===== src/rtl/mmio_timer_bridge.sv =====
// mmio_timer_bridge: memory-mapped I/O bridge for the multicycle MIPS core.
// Decodes a 256-byte window at BASE. Inside the window it exposes an LED
// register, a free-running cycle counter and, when MMIO_TIMER_EN is defined,
// a down-counting interval timer with an expiry flag driving irq.
// All other accesses pass straight through to the unified memory.
// Optional feature macro: MMIO_TIMER_EN (undefined = no timer hardware).
module mmio_timer_bridge #(
  parameter logic [31:0] BASE = 32'hFFFF_FF00,
  parameter int          LEDW = 8
) (
  input  logic            clk,
  input  logic            reset,
  input  logic [31:0]     adr,
  input  logic [31:0]     writedata,
  input  logic            memwrite,
  input  logic [31:0]     memrd,
  output logic            memwe,
  output logic [31:0]     readdata,
  output logic [LEDW-1:0] led,
  output logic            irq
);

  localparam logic [2:0] OFF_LED    = 3'd0;
  localparam logic [2:0] OFF_CYCLE  = 3'd1;
  localparam logic [2:0] OFF_TLOAD  = 3'd2;
  localparam logic [2:0] OFF_TCTRL  = 3'd3;
  localparam logic [2:0] OFF_TCOUNT = 3'd4;

  logic        hit;
  logic        reg_hit;
  logic [2:0]  off;
  logic        reg_wr;
  logic [31:0] reg_rdata;

  logic [LEDW-1:0] led_q, led_d;
  logic [31:0]     cycle_q, cycle_d;

  // Byte-lane bits are ignored; writedata bits above LEDW are unused without the timer.
  logic unused_bits;
  assign unused_bits = ^{adr[1:0], writedata};

  // Window decode: any in-window address is swallowed, but only adr[7:5]==0 selects a register.
  assign hit     = (adr[31:8] == BASE[31:8]);
  assign reg_hit = hit && (adr[7:5] == 3'b000);
  assign off     = adr[4:2];
  assign reg_wr  = memwrite && reg_hit;

  // In-window stores never reach memory.
  assign memwe = memwrite & ~hit;

  // LED register and cycle counter next state.
  always_comb begin
    led_d   = led_q;
    cycle_d = cycle_q + 32'd1;
    if (reg_wr && (off == OFF_LED)) begin
      led_d = writedata[LEDW-1:0];
    end
  end

  // LED register and free-running cycle counter.
  always_ff @(posedge clk) begin
    if (reset) begin
      led_q   <= '0;
      cycle_q <= '0;
    end else begin
      led_q   <= led_d;
      cycle_q <= cycle_d;
    end
  end

  assign led = led_q;

`ifdef MMIO_TIMER_EN
  logic [31:0] tload_q, tload_d;
  logic [31:0] tcount_q, tcount_d;
  logic        en_q, en_d;
  logic        auto_q, auto_d;
  logic        exp_q, exp_d;
  logic        expire;

  // Timer step first, then bus writes override: a TLOAD write beats the
  // decrement/reload, a TCTRL write sets EN/AUTO, and an expiry beats W1C.
  always_comb begin
    tload_d  = tload_q;
    tcount_d = tcount_q;
    en_d     = en_q;
    auto_d   = auto_q;
    exp_d    = exp_q;
    expire   = 1'b0;

    if (en_q) begin
      if (tcount_q != 32'd0) begin
        tcount_d = tcount_q - 32'd1;
      end else begin
        expire = 1'b1;
        if (auto_q) begin
          tcount_d = tload_q;
        end else begin
          en_d = 1'b0;
        end
      end
    end

    if (reg_wr && (off == OFF_TLOAD)) begin
      tload_d  = writedata;
      tcount_d = writedata;
    end

    if (reg_wr && (off == OFF_TCTRL)) begin
      en_d   = writedata[0];
      auto_d = writedata[1];
      if (writedata[2]) begin
        exp_d = 1'b0;
      end
    end

    if (expire) begin
      exp_d = 1'b1;
    end
  end

  // Timer state registers.
  always_ff @(posedge clk) begin
    if (reset) begin
      tload_q  <= '0;
      tcount_q <= '0;
      en_q     <= 1'b0;
      auto_q   <= 1'b0;
      exp_q    <= 1'b0;
    end else begin
      tload_q  <= tload_d;
      tcount_q <= tcount_d;
      en_q     <= en_d;
      auto_q   <= auto_d;
      exp_q    <= exp_d;
    end
  end

  assign irq = exp_q;
`else
  assign irq = 1'b0;
`endif

  // Register read mux; unmapped offsets and the absent timer read as zero.
  always_comb begin
    reg_rdata = 32'd0;
    if (reg_hit) begin
      case (off)
        OFF_LED:    reg_rdata = 32'(led_q);
        OFF_CYCLE:  reg_rdata = cycle_q;
`ifdef MMIO_TIMER_EN
        OFF_TLOAD:  reg_rdata = tload_q;
        OFF_TCTRL:  reg_rdata = {29'd0, exp_q, auto_q, en_q};
        OFF_TCOUNT: reg_rdata = tcount_q;
`endif
        default:    reg_rdata = 32'd0;
      endcase
    end
  end

  assign readdata = hit ? reg_rdata : memrd;

endmodule


===== config.mk =====
export PLATFORM = asap7
export DESIGN_NAME = mmio_timer_bridge
export DESIGN_NICKNAME = d
export VERILOG_FILES = /design/src/rtl/mmio_timer_bridge.sv
export SDC_FILE = /design/constraint.sdc
export NUM_CORES = 1
export LEC_CHECK = 0
export ABC_AREA = 1
export BUFFER_PORTS_ARGS = -buffer_cell BUFx2_ASAP7_75t_R
export CAP_MARGIN = 20
export CORE_MARGIN = 2
export CORE_UTILIZATION = 45
export CORNER = TC
export DETAILED_ROUTE_END_ITERATION = 6
export PLACE_DENSITY = 0.88
export SLEW_MARGIN = 10
export SYNTH_ARGS = -nofsm -noshare
export SYNTH_HDL_FRONTEND = slang
export SYNTH_SLANG_ARGS = --single-unit

===== constraint.sdc =====
# times in ps, capacitances in fF
create_clock -name clk -period 280 [get_ports clk]
set_clock_uncertainty 10 [all_clocks]
set_input_delay 42 -clock clk [delete_from_list [all_inputs] [get_ports clk]]
set_output_delay 42 -clock clk [all_outputs]
set_load 5 [all_outputs]

==> results of run 1 <==
layout make-up:
cell class | instances | area [um^2]
multi-input combinational | 260 | 28.2
inverter | 75 | 3.41
fill | 426 | 35.3
sequential | 40 | 11.7
tap | 72 | 2.10
clock inverter | 1 | 0.0729
timing repair buffer | 161 | 14.2
tie | 1 | 0.0437
clock buffer | 7 | 0.598
stage by stage:
step                      cell area [um^2]  setup TNS [ps]  hold slack, ps
after floorplan                       44.1               0            39.3
after global placement                55.7           -25.5            53.8
after detailed placement              55.7            -111            54.2
after CTS                             57.3               0            8.10
after global routing                  60.2           -80.0            6.20
final                                 60.2               0            7.69
routing by layer:
metal / vias to the layer above / GRT usage / wire length [um]
M3: 323 / 0.138 / 566
M1: 1566 / - / -
M2: 1964 / 0.132 / 380
M4: 70 / 0.0404 / 177
M5: 2 / 0.0231 / 63
M7: - / 0 / 4
M6: 2 / 0 / 0
where the power goes:
part / total [uW] / switching, uW / internal [uW] / leakage (uW)
combinational: 87.4 / 44.6 / 42.8 / 0.0456
clock: 90.9 / 58.3 / 32.6 / 0.000691
sequential: 170 / 1.10 / 168 / 0.00876
total: 348 / 104 / 244 / 0.0550
cell families (layout without fill, tap and decap cells):
logic type | Yosys count | after routing | share of synthesized area
AOI/OAI and AO/OA | 82 | 82 | 0.234
xor gates and xnor gates | 1 | 1 | 0.00364
buffers and inverters | 91 | 244 | 0.105
DFF | 40 | 40 | 0.265
other | 1 | 1 | 0.000993
and+or+nand+nor | 177 | 177 | 0.392
sequential cells by signal, indices dropped and copies added, names as in the netlist:
name     flops
cycle_q     32
led          8
final timing paths:
kind / slack, ps / endpoint / depth (start not counted) / startpoint
worst max-delay path: 3 / readdata[26] / 8 / adr[13]
worst max register to register: 5 / cycle_q[26] / 9 / cycle_q[0]
worst min register to register: 54 / cycle_q[28] / 1 / cycle_q[28]
worst min-delay path: 8 / led[5] / 4 / writedata[5]
tightest hold or removal path: cells and delay by family:
kind	cells	cell delay [ps]
and+or+nand+nor	1	9
buffers and inverters	2	33
AOI/OAI and AO/OA	1	11
placed cells by master (no fill, tap or decap), types with 13 or more instances in the layout:
cell      Yosys  layout
OAI21x1      13      13
AND3x1       13      13
OA21x2       14      14
INVx1        71      70
DFFHQNx1     40      40
OAI22x1      32      32
AND2x2       13      13
BUFx3         3      69
NOR2x1       58      56
BUFx2        13      77
NAND2x1      51      46
BUFx6f        0      15
what timing repair did:
action / CTS / global route
setup buffers: 2 / 12
pin swaps: 2 / 39
endpoints found under the hold margin: 8 / 0
hold buffers: 8 / 0
setup endpoints to repair: 34 / 45
gates resized for setup: 9 / 70
gates cloned: 0 / 3
==> results.py, run 1 <==
metrics = {
    "hold_path": {
        "worstHoldPathType": "primary input to flip-flop",
    },
    "grt": {
        "overflow": 0,
        "grt_usage": 0.0684,
        "grt_pass1_vias": 3786,
        "grt_pass1_wl_mm": 1.78,
        "grt_max_degree": 17,
    },
    "synth": {
        "synth.top_cell.area_share": 0.265,
        "synth.avg_cell_area_um2": 0.112,
        "yosysMostFrequentCell": "INVx1",
        "syn_nets": 491,
        "synth-async-reset-ratio": 0,
        "ys_types": 29,
        "synthFlopType": "DFFHQNx1",
        "ys_warn_count": 1,
        "synth_cells": 392,
        "ys_seq_elements": 40,
        "synth_top_cell_by_area": "DFFHQNx1",
        "ys_seq_area_frac": 0.265,
        "syn_area_um2": 44.1,
        "ys_top_cells_by_count": "INVx1 (71), NOR2x1 (58), NAND2x1 (51)",
        "synthTopCellsByArea": "DFFHQNx1 (26%), NOR2x1 (12%), OAI22x1 (11%)",
    },
    "clocking": {
        "clk_pin_slew_ps": 40,
        "clockBufferDepth": 2,
        "cts.htree.levels": 2,
        "cts_buffers": 5,
        "cts_sinks": 40,
        "insertion_delay_ps": 56,
        "cts_root_buf": "BUFx2",
        "cts_tree": "done",
    },
    "worst_setup_path": {
        "cp_top_family": "simple AND/OR/NAND/NOR gates",
        "worstSetupPathType": "primary input to primary output",
        "crit_path_max_incr_delay_ps": 32,
        "cp-start-kind": "primary input",
        "cp_num_buf_inv": 3,
        "crit_arrival_ps": 225,
        "required_ps": 228,
        "crit_path_max_fanout": 6,
        "cp_slowest_cell": "AND4x1",
        "end_kind": "primary output",
        "cp_cell_sequence": "BUFx2 > AND4x1 > NAND2x1 > NOR3x1 > NAND2x2 > BUFx6f > OAI22x1 > BUFx3",
    },
    "floorplanning": {
        "die_h_um": 13.9,
        "core_um2": 95.5,
        "dieWidth_um": 13.9,
        "initial_core_util": 0.461,
        "io_pins": 141,
        "rows": 36,
        "die_area_um2": 193,
    },
    "place": {
        "port-buffer-count": 113,
        "dp_hpwl_um": 942,
        "pre_cts_slack_ps": -6.73,
        "gp_congestion": 0.586,
        "dp.cells": 584,
    },
    "timing": {
        "fin_crit_sh": 0.990,
        "max_freq_mhz": 3610,
        "maxSlewHeadroom": 0.674,
        "tightest_slew_ps": 104,
        "period_minus_slack_ps": 277,
        "maxSlewViolCount": 0,
        "hold_violations": 0,
        "layout_setup_ws_ps": 2.94,
        "rsz0062_at_grt": "yes",
        "setup-violations-final": 0,
    },
    "detailed_routing": {
        "dr.pass1.iters": 4,
        "drtIter0Drc": 47,
        "finalWirelength_mm": 1.19,
        "viasPerCell": 6.36,
        "remaining_drc_errors": 0,
        "antenna_left": 0,
        "routedWlPerCell_um": 1.93,
        "num_vias": 3927,
    },
    "pwr": {
        "p_leak_uw": 0.0550,
        "ir_drop_uv": 2210,
        "total_power_uw": 348,
        "powerDensity_nw_per_um2": 5770,
    },
    "finish": {
        "drive_gt1_frac": 0.426,
        "antenna_cells": 0,
        "fin_cells": 617,
        "syn2layout_area_growth_pct": 36.7,
        "nNetsFinal": 643,
        "utilization": 0.631,
    },
    "status": {
        "status": "finished clean",
    },
    "run": {
        "cap_violations": 0,
    },
}
Note: power is estimated with default switching activity, not from simulation.
==> run 2: changes to the inputs <==
==> constraint.sdc (replaced) <==
# times in ps, capacitances in fF
create_clock -name clk -period 280 [get_ports clk]
set_clock_uncertainty 10 [all_clocks]
set_input_delay 56 -clock clk [delete_from_list [all_inputs] [get_ports clk]]
set_output_delay 56 -clock clk [all_outputs]
set_load 5 [all_outputs]
==> results.py, run 2 (same netlist as run 1, synthesis figures left out) <==
metrics = {
    "pwr": {
        "p_leak_uw": 0.0553,
        "total_power_uw": 345,
        "ir_drop_uv": 1920,
        "powerDensity_nw_per_um2": 5770,
    },
    "timing": {
        "layout_setup_ws_ps": -20.3,
        "max_freq_mhz": 3330,
        "maxSlewHeadroom": 0.752,
        "hold_violations": 0,
        "maxSlewViolCount": 0,
        "fin_crit_sh": 1.07,
        "rsz0062_at_grt": "yes",
        "setup-violations-final": 33,
        "period_minus_slack_ps": 300,
        "tightest_slew_ps": 79.2,
        "final.setup.tns_ps": -590,
    },
    "clocking": {
        "clockBufferDepth": 2,
        "hold_buffers": 0,
        "cts_sinks": 40,
        "cts_root_buf": "BUFx2",
        "insertion_delay_ps": 54,
        "cts.htree.levels": 2,
        "cts_buffers": 5,
        "cts_tree": "done",
        "clk_pin_slew_ps": 37,
    },
    "grt": {
        "grt_pass1_vias": 3692,
        "grt_pass1_wl_mm": 1.78,
        "grt_max_degree": 20,
        "grt_usage": 0.0685,
        "overflow": 0,
    },
    "finish": {
        "fin_cells": 603,
        "nNetsFinal": 630,
        "top_register": "cycle_q",
        "mostFrequentLayoutCell": "BUFx2",
        "largest_reg_flops": 32,
        "syn2layout_area_growth_pct": 35.7,
        "drive_gt1_frac": 0.411,
        "utilization": 0.626,
        "antenna_cells": 0,
        "most-common-layout-cells": "BUFx2 (77), INVx1 (70), BUFx3 (58)",
    },
    "worst_setup_path": {
        "reg2reg_from": "cycle_q[0]",
        "cp-start-kind": "primary input",
        "end_kind": "primary output",
        "crit_path_max_fanout": 7,
        "worstSetupPathType": "primary input to primary output",
        "crit_arrival_ps": 234,
        "required_ps": 214,
        "crit_start": "adr[24]",
    },
    "detailed_routing": {
        "finalWirelength_mm": 1.12,
        "dr.pass1.iters": 4,
        "routedWlPerCell_um": 1.86,
        "drtIter0Drc": 87,
        "antenna_left": 0,
        "viasPerCell": 6.28,
        "num_vias": 3787,
        "remaining_drc_errors": 0,
    },
    "hold_path": {
        "min-delay-start": "writedata[1]",
        "worstHoldPathType": "primary input to flip-flop",
    },
    "place": {
        "port-buffer-count": 113,
        "dp.cells": 585,
        "gp_congestion": 0.593,
        "dp_hpwl_um": 917,
    },
    "floorplanning": {
        "core_um2": 95.5,
        "io_pins": 141,
        "die_area_um2": 193,
        "dieWidth_um": 13.9,
        "die_h_um": 13.9,
        "initial_core_util": 0.461,
        "rows": 36,
    },
    "run": {
        "cap_violations": 0,
    },
    "status": {
        "violations": "negative setup slack",
        "status": "finished with violations",
    },
}
==> run 2: cell type report <==
type | count | area (um^2)
well taps | 72 | 2.10
inverters | 75 | 3.44
multi-input cells | 260 | 28.2
fillers | 457 | 35.7
repair buffers | 148 | 13.7
clock buffers | 7 | 0.642
flip-flops and latches | 40 | 11.7
tie cells | 1 | 0.0437
==> run 2: where the power goes <==
group	switching, uW	internal, uW	leakage (uW)
logic	44.3	40.8	0.0458
clock network	53.8	36.7	0.000716
registers	1.08	169	0.00876
total	99.2	246	0.0553
==> run 2: worst paths after layout <==
check	endpoint	depth (start not counted)	slack (ps)
setup / recovery	readdata[14]	9	-20
hold / removal	led[1]	3	8
setup reg to reg	cycle_q[26]	9	5
hold reg to reg	cycle_q[28]	1	55
==> run 2: critical path: stages <==
cell and delay (ps):
BUFx6f 14, NAND2x2 11, NOR2x1 15, NAND2x2 17, BUFx6f 20, NOR3x2 24
BUFx6f 32, OAI22x1 15, BUFx3 27
==> run 2: metrics by stage <==
stage               area [um^2]  hold WS, ps  setup WS, ps
global placement           56.0         53.9         -29.2
detailed placement         56.0         55.7         -35.2
floorplan                  44.4         49.9         -2.60
global route               59.8         6.19         -27.6
CTS                        58.9         7.43         -19.8
finish                     59.8         8.02         -20.3
==> run 2: repair_timing <==
action | in CTS | in global routing
pin swaps | 29 | 27
hold endpoints to repair | 0 | 0
resized for setup | 70 | 7
setup endpoints to repair | 33 | 45
setup buffers | 1 | 8
gates cloned | 2 | 0
==> run 2: per-layer routing <==
layer	vias to the layer above	global-route usage	wire length (um)
M7	-	0	0
M6	0	0	0
M5	2	0.0233	56
M4	70	0.0400	155
M3	264	0.137	529
M2	1912	0.134	377
M1	1539	-	-
==> run 3: changes to the inputs <==
- CORE_ASPECT_RATIO: default -> 0.9
- SKIP_LAST_GASP: default -> 1
==> results.py, run 3 (same netlist as run 1, synthesis figures left out) <==
metrics = {
    "detailed_routing": {
        "remaining_drc_errors": 0,
        "dr.pass1.iters": 5,
        "routedWlPerCell_um": 1.92,
        "finalWirelength_mm": 1.16,
        "viasPerCell": 6.25,
        "num_vias": 3772,
        "antenna_left": 0,
        "drtIter0Drc": 48,
    },
    "clocking": {
        "hold_buffers": 0,
        "cts_tree": "done",
        "cts_sinks": 40,
        "cts_buffers": 5,
        "cts.htree.levels": 2,
        "insertion_delay_ps": 55,
        "cts_root_buf": "BUFx2",
        "clockBufferDepth": 2,
        "clk_pin_slew_ps": 40,
    },
    "timing": {
        "maxSlewViolCount": 0,
        "maxSlewHeadroom": 0.758,
        "period_minus_slack_ps": 305,
        "setup-violations-final": 32,
        "hold_violations": 0,
        "rsz0062_at_grt": "yes",
        "final.setup.tns_ps": -685,
        "tightest_slew_ps": 77.4,
        "layout_setup_ws_ps": -25.2,
        "whs_ps": 6.01,
        "max_freq_mhz": 3280,
        "fin_crit_sh": 1.09,
    },
    "worst_setup_path": {
        "end_kind": "primary output",
        "required_ps": 214,
        "cp-start-kind": "primary input",
        "reg2reg_from": "cycle_q[3]",
        "reg2regPathDepth": 7,
        "worstSetupPathType": "primary input to primary output",
        "crit_arrival_ps": 239,
        "crit_path_max_fanout": 7,
        "r2r_end": "cycle_q[27]",
        "reg2reg_slack_ps": 2,
    },
    "pwr": {
        "p_sw_uw": 102,
        "p_int_uw": 277,
        "p_clk_frac": 0.317,
        "p_leak_uw": 0.0577,
        "powerDensity_nw_per_um2": 6210,
        "switching_share": 0.269,
        "p_comb_frac": 0.236,
        "pwr-share-seq": 0.447,
        "total_power_uw": 380,
        "ir_drop_uv": 2840,
    },
    "floorplanning": {
        "dieWidth_um": 14.4,
        "io_pins": 141,
        "initial_core_util": 0.463,
        "rows": 34,
        "die_area_um2": 193,
        "core_um2": 95.2,
        "die_h_um": 13.4,
    },
    "finish": {
        "mostFrequentLayoutCell": "INVx1",
        "nNetsFinal": 634,
        "largest_reg_flops": 32,
        "fillCellCount": 442,
        "most-common-layout-cells": "INVx1 (70), BUFx2 (66), BUFx3 (59)",
        "syn2layout_area_growth_pct": 38.7,
        "seqCellArea_um2": 11.7,
        "multiInputGateArea_um2": 28.2,
        "antenna_cells": 0,
        "top_register": "cycle_q",
        "drive_gt1_frac": 0.416,
        "utilization": 0.642,
    },
    "place": {
        "gp_congestion": 0.587,
        "dp_hpwl_um": 916,
        "port-buffer-count": 113,
    },
    "grt": {
        "use_m4": 0.0448,
        "m2_usage": 0.142,
        "busiest_layer": "M2",
        "grt_usage": 0.0707,
        "grtUsagem3": 0.134,
        "grt_pass1_wl_mm": 1.81,
        "grt_pass1_vias": 3672,
        "grt_max_degree": 20,
        "overflow": 0,
    },
    "hold_path": {
        "hold_path_end": "led[6]",
        "min-delay-start": "writedata[6]",
        "whs_path_depth": 3,
        "worstHoldPathType": "primary input to flip-flop",
    },
    "run": {
        "cap_violations": 0,
    },
    "status": {
        "status": "finished with violations",
        "violations": "negative setup slack",
    },
}
-- run 3: changes by cell type in the layout (fill, tap and decap cells not counted), sizes merged --
cell  delta
BUF      +5
-- run 3: metrics by stage --
stage               cells  cell area [um^2]  setup WS (ps)
CTS                   594              59.5          -23.5
global route          604              61.1          -33.1
floorplan             392              44.4          -2.60
global placement      579              55.5          -28.3
detailed placement    579              55.5          -31.9
finish                604              61.1          -25.2
-- run 3: layout make-up --
type / count / share of cell area
clock buffers: 8 / 0.0162
inverters: 75 / 0.0563
multi-input cells: 260 / 0.461
flip-flops and latches: 40 / 0.191
well taps: 68 / 0.0324
tie cells: 1 / 0.000715
repair buffers: 152 / 0.243
-- run 3: worst max path at each step --
stage	startpoint	slack [ps]	endpoint
after floorplan	adr[22]	-3	readdata[10]
after global placement	adr[25]	-28	readdata[28]
after detailed placement	adr[25]	-32	readdata[29]
after CTS	adr[23]	-23	readdata[0]
after global routing	adr[23]	-33	readdata[31]
final	adr[30]	-25	readdata[19]
-- run 3: worst max-delay path: stages --
cell	delay (ps)
BUFx6f	13
NAND2x2	11
NOR2x1	14
NAND2x2	18
NOR3x1	20
NAND2x2	16
BUFx6f	25
BUFx12f	22
OAI22x1	13
BUFx3	26
-- run 3: layer usage --
layer  wire length [um]  share of wire  vias up
M1                    -              -     1547
M2                  397           0.34     1896
M3                  520           0.45      272
M4                  177           0.15       57
M5                   64          0.055        0
M6                    0              0        0
M7                    0              0        -
-- run 3: timing repair --
action	CTS	global route
gates resized for setup	95	16
pin swaps	25	27
setup buffers	3	10
endpoints found under the setup margin	35	41
gates cloned	4	0
-- run 3: power by group through the flow --
| stage | registers (uW) | logic [uW] | clock network, uW |
|---|---|---|---|
| 4_1_cts | 170 | 86.3 | 121 |
| 3_3_place_gp | 177 | 75.7 | 0 |
| 2_1_floorplan | 177 | 43.7 | 0 |
| 5_1_grt | 170 | 93.2 | 126 |
| 3_5_place_dp | 177 | 76.7 | 0 |
| 6_report | 170 | 89.6 | 120 |
